==> src/rtl/an_decode_packer.sv <==
// Bit-serial AN-code decoder: divides each codeword by A, checks the remainder,
// and packs ten signed quotients into one frame. Optional: ANDEC_POISON_ON_ERR_EN.
module an_decode_packer #(
  parameter int DATA_WIDTH = 24,
  parameter int A          = 29,
  parameter int A_WIDTH    = 5,
  parameter int CODE_WIDTH = 29,
  parameter int N_CLASS    = 10
) (
  input  logic                          clk,
  input  logic                          rst,
  input  logic                          in_valid,
  output logic                          in_ready,
  input  logic [CODE_WIDTH-1:0]         in_code,
  output logic [DATA_WIDTH*N_CLASS-1:0] layer_out,
  output logic                          valid,
  output logic [N_CLASS-1:0]            err_mask,
  output logic                          err
);

  localparam int REM_W = A_WIDTH + 1;
  localparam int CNT_W = $clog2(CODE_WIDTH);
  localparam int IDX_W = $clog2(N_CLASS);
  localparam logic [CODE_WIDTH-1:0] NEG_LIM = CODE_WIDTH'(64'd1 << (DATA_WIDTH - 1));
  localparam logic [CODE_WIDTH-1:0] POS_LIM = NEG_LIM - 1'b1;
  localparam logic [DATA_WIDTH-1:0] POISON  = DATA_WIDTH'(64'd1 << (DATA_WIDTH - 1));

  typedef enum logic [1:0] {S_IDLE, S_DIV, S_STORE, S_DONE} state_t;

  state_t                                 state_q, state_d;
  logic                                   sign_q, sign_d;
  logic [CODE_WIDTH-1:0]                  mag_q, mag_d;
  logic [REM_W-1:0]                       rem_q, rem_d;
  logic [CODE_WIDTH-1:0]                  quo_q, quo_d;
  logic [CNT_W-1:0]                       cnt_q, cnt_d;
  logic [IDX_W-1:0]                       idx_q, idx_d;
  logic [N_CLASS-1:0][DATA_WIDTH-1:0]     buf_q, buf_d;
  logic [N_CLASS-1:0]                     berr_q, berr_d;
  logic [DATA_WIDTH*N_CLASS-1:0]          layer_q, layer_d;
  logic [N_CLASS-1:0]                     err_mask_q, err_mask_d;
  logic                                   err_q, err_d;

  logic [REM_W-1:0]      shifted;
  logic                  rem_ge;
  logic [CODE_WIDTH-1:0] q_signed;
  logic                  ovf;
  logic                  slot_err;

  // NOTE: every always_comb output gets a default first so no path can infer a latch.
  always_comb begin
    state_d    = state_q;
    sign_d     = sign_q;
    mag_d      = mag_q;
    rem_d      = rem_q;
    quo_d      = quo_q;
    cnt_d      = cnt_q;
    idx_d      = idx_q;
    buf_d      = buf_q;
    berr_d     = berr_q;
    layer_d    = layer_q;
    err_mask_d = err_mask_q;
    err_d      = err_q;

    shifted  = {rem_q[A_WIDTH-1:0], mag_q[CODE_WIDTH-1]};
    rem_ge   = (shifted >= REM_W'(A));
    q_signed = sign_q ? ('0 - quo_q) : quo_q;
    ovf      = sign_q ? (quo_q > NEG_LIM) : (quo_q > POS_LIM);
    slot_err = (rem_q != '0) || ovf;

    unique case (state_q)
      S_IDLE: begin
        if (in_valid) begin
          sign_d  = in_code[CODE_WIDTH-1];
          mag_d   = in_code[CODE_WIDTH-1] ? ('0 - in_code) : in_code;
          rem_d   = '0;
          quo_d   = '0;
          cnt_d   = CNT_W'(CODE_WIDTH - 1);
          state_d = S_DIV;
        end
      end
      S_DIV: begin
        rem_d = rem_ge ? (shifted - REM_W'(A)) : shifted;
        quo_d = {quo_q[CODE_WIDTH-2:0], rem_ge};
        mag_d = {mag_q[CODE_WIDTH-2:0], 1'b0};
        cnt_d = cnt_q - 1'b1;
        if (cnt_q == '0) state_d = S_STORE;
      end
      S_STORE: begin
`ifdef ANDEC_POISON_ON_ERR_EN
        buf_d[idx_q] = slot_err ? POISON : q_signed[DATA_WIDTH-1:0];
`else
        buf_d[idx_q] = q_signed[DATA_WIDTH-1:0];
`endif
        berr_d[idx_q] = slot_err;
        idx_d         = idx_q + 1'b1;
        if (idx_q == IDX_W'(N_CLASS - 1)) begin
          // Publish here so the new frame is visible in the same cycle as valid.
          layer_d    = buf_d;
          err_mask_d = berr_d;
          err_d      = |berr_d;
          state_d    = S_DONE;
        end else begin
          state_d = S_IDLE;
        end
      end
      S_DONE: begin
        idx_d   = '0;
        berr_d  = '0;
        state_d = S_IDLE;
      end
      default: state_d = S_IDLE;
    endcase
  end

  // NOTE: state updates use non-blocking assignments so every flop samples pre-edge values.
  always_ff @(posedge clk) begin
    if (rst) begin
      state_q    <= S_IDLE;
      sign_q     <= 1'b0;
      mag_q      <= '0;
      rem_q      <= '0;
      quo_q      <= '0;
      cnt_q      <= '0;
      idx_q      <= '0;
      // NOTE: the slot buffer is reset because a reset must discard any partial frame.
      buf_q      <= '0;
      berr_q     <= '0;
      layer_q    <= '0;
      err_mask_q <= '0;
      err_q      <= 1'b0;
    end else begin
      state_q    <= state_d;
      sign_q     <= sign_d;
      mag_q      <= mag_d;
      rem_q      <= rem_d;
      quo_q      <= quo_d;
      cnt_q      <= cnt_d;
      idx_q      <= idx_d;
      buf_q      <= buf_d;
      berr_q     <= berr_d;
      layer_q    <= layer_d;
      err_mask_q <= err_mask_d;
      err_q      <= err_d;
    end
  end

  assign in_ready  = (state_q == S_IDLE) && !rst;
  assign valid     = (state_q == S_DONE);
  assign layer_out = layer_q;
  assign err_mask  = err_mask_q;
  assign err       = err_q;

endmodule

==> config.mk <==
export PLATFORM = asap7
export DESIGN_NAME = an_decode_packer
export DESIGN_NICKNAME = d
export VERILOG_FILES = /design/src/rtl/an_decode_packer.sv
export SDC_FILE = /design/constraint.sdc
export NUM_CORES = 1
export LEC_CHECK = 0
export ABC_CLOCK_PERIOD_IN_PS = 260
export BUFFER_PORTS_ARGS = -buffer_cell BUFx4_ASAP7_75t_R
export CAP_MARGIN = 20
export CORE_MARGIN = 1
export CORE_UTILIZATION = 55
export CORNER = BC
export CTS_BUF_LIST = BUFx8_ASAP7_75t_R
export DETAILED_ROUTE_END_ITERATION = 10
export HOLD_SLACK_MARGIN = 8.0
export PLACE_DENSITY = 0.78
export SYNTH_ARGS = -nofsm -noshare
export SYNTH_HDL_FRONTEND = slang
export SYNTH_SLANG_ARGS = --single-unit
==> constraint.sdc <==
# times in ps, capacitances in fF
create_clock -name clk -period 260 [get_ports clk]
set_input_delay 52 -clock clk [delete_from_list [all_inputs] [get_ports clk]]
set_output_delay 52 -clock clk [all_outputs]
set_load 5 [all_outputs]
==> impl_metrics.csv, run 1 <==
group,metric,value,unit
synth,synth_largest_area_cell,"DFFHQNx1",
cts,cts_tree,"done",
power_and_ir_drop,vdd_drop_max,5.743,mV
layout,diodes,0,
min_path,hold_path.class,"input pin to flop",
layout,fill_cells,3167,
synth,ys_types,37,
timing,setup-violations-final,48,
setup_path,crit_chain,"BUFx4, INVx3, BUFx24, OA211x2",
flow_run,maxCapViolCount,0,
drt,antenna_left,0,
setup_path,crit_path_end_kind,"flop",
synth,synth_top_flop_cell,"DFFHQNx1",
drt,drc,0,
floorplanning,fp.dieH,27.56,um
setup_path,cp_num_buf_inv,3,
cts,cts.clk_slew.worst_paths,12,ps
floorplanning,rows,94,
drt,wl,8.487,mm
synth,yosysSeqAreaShare,0.4488,
synth,synth_comb_area_leader,"compound AO/OA/AOI/OAI gates",
layout,seqCellArea,161.3,um^2
floorplanning,core_area,646.9,um^2
power_and_ir_drop,p_total,6.608,mW
setup_path,required,323,ps
setup_path,cp_top_family,"compound AO/OA/AOI/OAI gates",
global_routing,grt_pass1_wl,12.84,mm
synth,synth_compound_area_frac,0.2672,
drt,wl_per_cell,2.685,um
timing,setup_ws,-22.19,ps
global_routing,grt_pass1_vias,23139,
cts,cts_setup_buffers,0,
synth,yosys.area_share.xor_xnor,0.02207,
cts,cts_max_path_buffers,3,
timing,worst_pin_slew,347.3,ps
global_routing,grt_max_degree,234,
drt,drt-vias-per-instance,8.188,
floorplanning,start_util,0.5555,
synth,synth_area_leaders,"DFFHQNx1 (45%), OA211x2 (12%), BUFx2 (5.1%)",
synth,yosysTopAreaCellShare,0.4488,
place,port_buffers,284,
floorplanning,die_w,27.56,um
cts,clock_sinks,553,
layout,fin_nets,2909,
drt,drtPass1Iterations,5,
timing,rsz0062_at_grt,"false",
setup_path,max_stage_delay,96,ps
synth,synth-async-reset-ratio,0,
cts,cts_max_level,2,
synth,synthCells,2689,
synth,yosys.area_share.simple,0.1604,
synth,yosysWarnings,1,
power_and_ir_drop,power.density,16400,nW/um^2
setup_path,crit_fanout,233,
outcome,outcome,"finished, violations left",
outcome,violations,"max-slew violations, negative setup slack",
timing,hold_viol,0,
layout,final_cell_mix,"DFFHQNx1 (552), INVx1 (398), OA211x2 (361)",
timing,max_slew_margin,-0.08545,
floorplanning,io_pins,285,
power_and_ir_drop,p_leak,279.6,nW
global_routing,grt_use_total,0.1298,
place,dpl.hpwl,5.681,mm
setup_path,path_class,"input pin to flop",
setup_path,critPathLaunchType,"input pin",
cts,clkLatencyLatePin,69,ps
synth,syn_avg_cell_area,0.1336,um^2
setup_path,cpMaxStageDelayCell,"OA211x2",
synth,syn_area,359.3,um^2
global_routing,overflow,0,
layout,final_layout_size_suffix_gt1_frac,0.3839,
setup_path,arrival,345,ps
synth,synth_fa_ha_area_frac,0,
synth,synth-seq-cells,553,
timing,skew,5.217,ps
cts,ctsResizeCount,0,
timing,min_period_over_period,1.085,
synth,synth_nets,2721,
layout,multi_input_area,161.9,um^2
drt,drtIter0Drc,874,
timing,fin_crit,282.2,ps
cts,cts_root_buf,"BUFx8",
drt,via_count,25882,
layout,syn2layout_area_growth,12.16,%
cts,numCtsBuffers,60,
layout,final_core_util,0.6230,
timing,finalMaxSlewViolations,38,
timing,max_freq,3544,MHz
layout,layout.cells.most_common,"DFFHQNx1",
floorplanning,die_area,759.6,um^2
place,gp_congestion,0.5659,
-- power breakdown --
part,total (mW),internal [mW],switching [mW]
clock network,2.66,1.51,1.15
logic,0.601,0.225,0.376
registers,3.35,3.30,0.0437
-- through the flow --
stage               std cells  setup slack [ps]  cell area (um^2)  hold WS (ps)  setup TNS (ps)
floorplan                2689             11.50             359.3         35.05               0
global placement         3045            -3.894             386.3         36.16          -9.439
detailed placement       3045            -4.096             386.3         36.64          -15.41
CTS                      3161             11.21             403.0         9.058               0
global route             3161             4.137             403.0         9.544               0
finish                   3161            -22.19             403.0         13.81          -736.5
-- synthesized netlist by cell type (all sizes together), types with 48 or more instances --
cell type and n:
AND2 85, AO21 162, AOI211 54, BUF 265, DFFHQN 553, INV 386, NAND2 156, NOR2 76
OA21 66, OA211 361, OAI22 56, OR2 48, OR4 131
-- metal layers --
| layer | vias up | routed length (um) | global-route usage |
|---|---|---|---|
| M5 | 2 | 249 | 0.02422 |
| M2 | 13941 | 3022 | 0.3033 |
| M1 | 9624 | - | - |
| M6 | 0 | 2 | 0 |
| M4 | 286 | 1022 | 0.03772 |
| M3 | 2029 | 4190 | 0.2673 |
| M7 | - | 0 | 0 |
-- layout make-up --
cell class,count,share of cell area
multi-input cells,1485,0.4016
clock inverters,24,0.003147
flip-flops and latches,553,0.4002
repair buffers,391,0.09869
clock buffers,86,0.03733
well taps,236,0.01708
inverters,386,0.04200
-- repair_timing --
item | CTS | global route
hold buffers | 6 | 0
hold endpoints to repair | 6 | 0
setup endpoints to repair | 0 | 0
-- tightest hold or removal path: cells and delay by family --
family	cells	cell delay (ps)
xor+xnor	1	9
compound gates	1	6
buf+inv	2	27
-- registers in the layout (all words and copies together) (netlist names) --
register and count:
idx_q 4, rem_q 6, berr_q 10, layer_out 240, sign_q 1, err_mask 10, state_q 2, buf_q 216
err 1, quo_q 29, cnt_q 5, mag_q 29
-- path summary, 6_finish.rpt --
kind	startpoint	to	slack, ps	depth (start not counted)
worst min-delay path	in_code[25]	mag_q[25]	14	4
worst max-delay path	rst	buf_q[171]	-22	4
worst min register to register	buf_q[23]	layer_out[23]	34	1
worst max register to register	idx_q[3]	layer_out[2]	5	6
-- cells by family (layout without fill, tap and decap cells) --
| logic type | after synthesis | after routing |
|---|---|---|
| AO/OA/AOI/OAI | 815 | 815 |
| XOR/XNOR | 49 | 49 |
| flip-flops | 553 | 553 |
| AND/OR/NAND/NOR | 621 | 621 |
| buffers and inverters | 651 | 887 |
Power figures use the tool's default switching activity.
==> run 2, diff against run 1 <==
BUFFER_PORTS_ARGS = -buffer_cell BUFx2_ASAP7_75t_R   (was -buffer_cell BUFx4_ASAP7_75t_R)
==> run 2 against run 1 <==
  * Worst hold slack got worse by 0.37 ps
  * Die area did not move
  * Utilization fell by 1.5 points
  * Global-route usage fell by 0.072 points
  * Highest routed layer is now M5
  * Via count fell by 0.35%
  * Fmax rose by 9.5%
  * The run now ends clean
  * Clock power fell by 9.4%
  * Combinational power fell by 1%
==> impl_metrics.csv, run 2 (synthesis gave the netlist of run 1 again) <==
group,metric,value,unit
global_routing,grt_pass1_vias,22803,
timing,setup_ws,2.315,ps
place,place_ws,-7.778,ps
drt,antenna_left,0,
cts,cts_tree,"done",
timing,max_slew_margin,0.3563,
place,port_buffers,284,
timing,finalMaxSlewViolations,0,
drt,drt-m2-wl,3.105,mm
timing,skew,5.719,ps
timing,worst_pin_slew,206.0,ps
global_routing,overflow,0,
cts,cts_setup_buffers,0,
power_and_ir_drop,p_int,4.785,mW
place,dpl.hpwl,5.600,mm
global_routing,grt_max_degree,174,
timing,rsz0062_at_grt,"false",
flow_run,maxCapViolCount,0,
drt,dr_wl_m4,975,um
layout,layout.cells.most_common,"DFFHQNx1",
setup_path,reg2reg_from,"state_q[1]",
cts,cts_max_path_buffers,3,
drt,wl_per_cell,2.684,um
drt,drtPass1Iterations,6,
floorplanning,rows,94,
outcome,outcome,"completed",
drt,wl,8.480,mm
setup_path,regToRegEndpoint,"layer_out[87]",
drt,drt-vias-per-instance,8.165,
setup_path,r2r_cells,6,
min_path,hold_path.class,"input pin to flop",
global_routing,grt_use_total,0.1291,
power_and_ir_drop,vdd_drop_max,5.815,mV
setup_path,r2r_slack,2,ps
place,placed_cells,3042,
timing,whs,13.45,ps
cts,cts_max_level,2,
power_and_ir_drop,p_switching,1.569,mW
setup_path,arrival,324,ps
cts,clock_sinks,553,
timing,setup-violations-final,0,
power_and_ir_drop,p_leak,267.5,nW
min_path,hold_end,"mag_q[9]",
floorplanning,io_pins,285,
global_routing,grt_pass1_wl,12.71,mm
setup_path,path_class,"flop to flop",
cts,numCtsBuffers,60,
timing,max_freq,3881,MHz
setup_path,required,326,ps
setup_path,critPathLaunchType,"flop",
power_and_ir_drop,switching_share,0.2469,
drt,wl_m3,4.164,mm
layout,final_layout_size_suffix_gt1_frac,0.3794,
timing,min_period_over_period,0.9911,
layout,fin_nets,2911,
layout,syn2layout_area_growth,9.430,%
power_and_ir_drop,power.density,16160,nW/um^2
layout,largest_register_ffs,240,
min_path,holdPathStages,4,
cts,cts_root_buf,"BUFx8",
floorplanning,fp.dieH,27.56,um
layout,diodes,0,
setup_path,crit_path_end_kind,"flop",
drt,drtIter0Drc,931,
layout,instances_no_fill,3159,
min_path,min_from,"in_code[9]",
power_and_ir_drop,p_seq_frac,0.527,
timing,fin_crit,257.7,ps
drt,drc,0,
cts,clkLatencyLatePin,70,ps
place,gp_congestion,0.5775,
timing,hold_viol,0,
floorplanning,core_area,646.9,um^2
floorplanning,die_w,27.56,um
layout,final_cell_mix,"DFFHQNx1 (552), INVx1 (410), OA211x2 (361)",
setup_path,crit_fanout,62,
floorplanning,start_util,0.5555,
cts,cts.clk_slew.worst_paths,12,ps
power_and_ir_drop,combinationalPowerShare,0.094,
drt,via_count,25792,
power_and_ir_drop,pwr-share-clk,0.380,
floorplanning,die_area,759.6,um^2
## run 2: changes by cell type in the layout (fill, tap and decap cells not counted), sizes merged
cell	previous run	this run
INV	410	421
BUF	477	464
## run 2: layout make-up
class                           instances  area [um^2]
Clock buffer                           71        12.42
Timing Repair Buffer                  393        32.09
Multi-Input combinational cell       1485        161.9
Tap cell                              236        6.882
Fill cell                            3130        253.7
Inverter                              386        16.93
Clock inverter                         35        1.764
Sequential cell                       553        161.3
## run 2: what timing repair did
item | 4_1_cts | 5_1_grt
hold buffers | 11 | 0
gates resized for setup | 0 | 0
endpoints found under the hold margin | 7 | 0
## run 2: how the worst max path moves through the flow
stage,from,slack (ps),to,cells after the start
2_1_floorplan,in_code[4],12,mag_q[13],7
3_3_place_gp,in_code[4],-6,mag_q[21],7
3_5_place_dp,in_code[4],-8,mag_q[21],7
4_1_cts,state_q[1],13,in_ready,3
5_1_grt,state_q[1],4,in_ready,3
6_report,state_q[1],2,layer_out[87],6
## run 2: critical path, cell delays in order (launching register included)
cell and delay [ps]:
DFFHQNx1 38, INVx1 26, AND4x1 39, AND2x6 39, BUFx6f 28, OAI21x1 15, OA211x2 29
## run 2: per-stage QoR
stage	area [um^2]	util	setup TNS [ps]	power, mW
3_5_place_dp	378.2	0.5847	-11.14	4.032
2_1_floorplan	359.3	-	0	3.961
3_3_place_gp	378.2	0.5847	-6.798	4.024
6_report	393.2	0.6078	0	6.354
5_1_grt	393.2	0.6078	0	6.474
4_1_cts	393.2	0.6078	0	6.346
## run 2: power groups by stage
stage | Clock (mW) | Combinational [mW] | Sequential, mW
after detailed placement | 0 | 0.584 | 3.45
after CTS | 2.41 | 0.589 | 3.35
after global routing | 2.51 | 0.615 | 3.35
after floorplan | 0 | 0.517 | 3.44
final | 2.41 | 0.595 | 3.35
after global placement | 0 | 0.578 | 3.45
## run 2: layer usage
metal	global-route usage	part of all wire	vias up
M1	-	-	9623
M2	0.3110	0.37	14022
M3	0.2625	0.49	1883
M4	0.03120	0.11	264
M5	0.02490	0.028	0
M6	0	0	0
M7	0	0	-
==> run 3, diff against run 2 <==
--- a/config.mk
+++ b/config.mk
@@ -6,6 +6,5 @@
 export NUM_CORES = 1
 export LEC_CHECK = 0
-export ABC_CLOCK_PERIOD_IN_PS = 260
-export BUFFER_PORTS_ARGS = -buffer_cell BUFx2_ASAP7_75t_R
+export ABC_CLOCK_PERIOD_IN_PS = 330
 export CAP_MARGIN = 20
 export CORE_MARGIN = 1
@@ -14,6 +13,7 @@
 export CTS_BUF_LIST = BUFx8_ASAP7_75t_R
 export DETAILED_ROUTE_END_ITERATION = 10
+export DONT_BUFFER_PORTS = 1
 export HOLD_SLACK_MARGIN = 8.0
-export PLACE_DENSITY = 0.78
+export PLACE_DENSITY = 0.74
 export SYNTH_ARGS = -nofsm -noshare
 export SYNTH_HDL_FRONTEND = slang
==> constraint.sdc (replaced) <==
# times in ps, capacitances in fF
create_clock -name clk -period 330 [get_ports clk]
set_input_delay 33 -clock clk [delete_from_list [all_inputs] [get_ports clk]]
set_output_delay 33 -clock clk [all_outputs]
set_load 5 [all_outputs]
==> run 3 against run 2 <==
  * Final area decreased by 5.0%
  * Via count decreased by 3.7%
  * First-iteration DRC count decreased by 13%
  * Global-route usage increased by 0.14 points
  * Sequential cell count unchanged
  * Register-to-register slack improved by 30 ps
  * Utilization decreased by 3.1 points
  * Clock power decreased by 22%
  * Die area unchanged
  * Power decreased by 21%
  * Critical path type unchanged
  * Largest cell class unchanged
==> impl_metrics.csv, run 3 (synthesis gave the netlist of run 1 again) <==
group,metric,value,unit
outcome,outcome,"completed",
place,gp_congestion,0.5827,
place,place_ws,50.09,ps
cts,cts_root_buf,"BUFx8",
layout,diodes,0,
setup_path,reg2reg_from,"idx_q[3]",
layout,seqCellArea,161.3,um^2
power_and_ir_drop,p_leak,245.7,nW
flow_run,maxCapViolCount,0,
drt,dr_wl_m4,1.120,mm
setup_path,required,381,ps
place,dpl_cell_area,353.1,um^2
power_and_ir_drop,p_total,5.004,mW
floorplanning,rows,94,
cts,clock_sinks,553,
floorplanning,start_util,0.5555,
drt,wl,8.577,mm
cts,cts_max_path_buffers,3,
drt,wl_per_cell,2.956,um
timing,setup-violations-final,0,
setup_path,critPathLaunchType,"flop",
timing,finalMaxSlewViolations,0,
layout,syn2layout_area_growth,3.932,%
floorplanning,io_pins,285,
floorplanning,die_w,27.56,um
power_and_ir_drop,vdd_drop_max,4.698,mV
timing,rsz0062_at_grt,"false",
setup_path,crit_fanout,62,
layout,final_layout_size_suffix_gt1_frac,0.3196,
global_routing,grt_use_total,0.1305,
cts,numCtsBuffers,61,
timing,worst_pin_slew,293.9,ps
global_routing,overflow,0,
drt,wl_m3,4.161,mm
timing,hold_viol,0,
setup_path,crit_path_end_kind,"flop",
layout,fin_nets,2657,
drt,drt-m2-wl,3.034,mm
cts,cts.clk_slew.worst_paths,13,ps
min_path,hold_path.class,"input pin to flop",
global_routing,grt_pass1_vias,21767,
floorplanning,die_area,759.6,um^2
setup_path,crit_chain,"INVx1, AND4x1, AND2x6, BUFx6f, OA211x2, AOI211x1",
timing,whs,14.36,ps
place,placed_cells,2713,
global_routing,grt_max_degree,160,
drt,drt-vias-per-instance,8.558,
floorplanning,core_area,646.9,um^2
setup_path,path_class,"flop to flop",
cts,cts_max_level,2,
cts,cts_tree,"done",
floorplanning,fp.dieH,27.56,um
layout,final_cell_area,373.5,um^2
drt,drc,0,
layout,final_cell_mix,"DFFHQNx1 (552), INVx1 (410), OA211x2 (361)",
layout,layout.cells.most_common,"DFFHQNx1",
setup_path,cpMaxStageDelayCell,"DFFHQNx2",
layout,instances_no_fill,2902,
cts,clkLatencyLatePin,70,ps
min_path,min_from,"in_code[25]",
power_and_ir_drop,power.density,13400,nW/um^2
timing,max_slew_margin,0.08170,
layout,fill_cells,3146,
global_routing,grt_pass1_wl,12.65,mm
timing,min_period_over_period,0.9022,
drt,via_count,24836,
setup_path,cp-startpoint,"idx_q[3]",
setup_path,max_stage_delay,63,ps
drt,drtPass1Iterations,4,
timing,max_freq,3359,MHz
timing,setup_ws,32.26,ps
layout,final_core_util,0.5773,
timing,finalSetupTns,0,ps
place,dpl.hpwl,5.412,mm
layout,largest_register_ffs,240,
layout,multi_input_area,161.9,um^2
drt,antenna_left,0,
timing,skew,6.540,ps
setup_path,arrival,349,ps
drt,drtIter0Drc,813,
place,port_buffers,0,
timing,fin_crit,297.7,ps
[run 3: changes by cell type in the layout (fill, tap and decap cells not counted), sizes merged]
cell / before / now
BUF: 464 / 209
INV: 421 / 419
[run 3: critical path, delay by kind of cell, from the launching register on]
kind | cells | cell delay (ps)
buffers and inverters | 2 | 60
AO/OA/AOI/OAI | 2 | 53
flip-flops | 1 | 63
AND/OR/NAND/NOR | 2 | 66
[run 3: worst paths after layout]
check | to | slack, ps | depth (start not counted)
max | layer_out[102] | 32 | 6
min | mag_q[25] | 14 | 6
max reg2reg | layer_out[102] | 32 | 6
min reg2reg | layer_out[22] | 36 | 1
[run 3: timing repair]
item / in CTS / in global routing
hold buffers: 85 / 0
endpoints found under the setup margin: 0 / 0
setup buffers: 0 / 0
endpoints found under the hold margin: 159 / 0
[run 3: report_power, final]
| group | internal [mW] | total, mW | switching [mW] | leakage [nW] |
|---|---|---|---|---|
| Combinational | 0.183 | 0.475 | 0.292 | 143 |
| Sequential | 2.60 | 2.64 | 0.0409 | 91.2 |
| Clock | 0.992 | 1.89 | 0.894 | 11.5 |
[run 3: area by class of cell]
class	count	area share
multi-input cells	1485	0.4334
inverters	386	0.04533
well taps	236	0.01843
repair buffers	138	0.03350
flip-flops and latches	553	0.4318
clock inverters	33	0.004255
clock buffers	71	0.03326
[run 3: layer usage]
| layer | global-route usage | share of wire |
|---|---|---|
| M2 | 0.2995 | 0.35 |
| M3 | 0.2664 | 0.49 |
| M4 | 0.04681 | 0.13 |
| M5 | 0.02390 | 0.030 |
| M6 | 0 | 0 |
| M7 | 0 | 0.00012 |
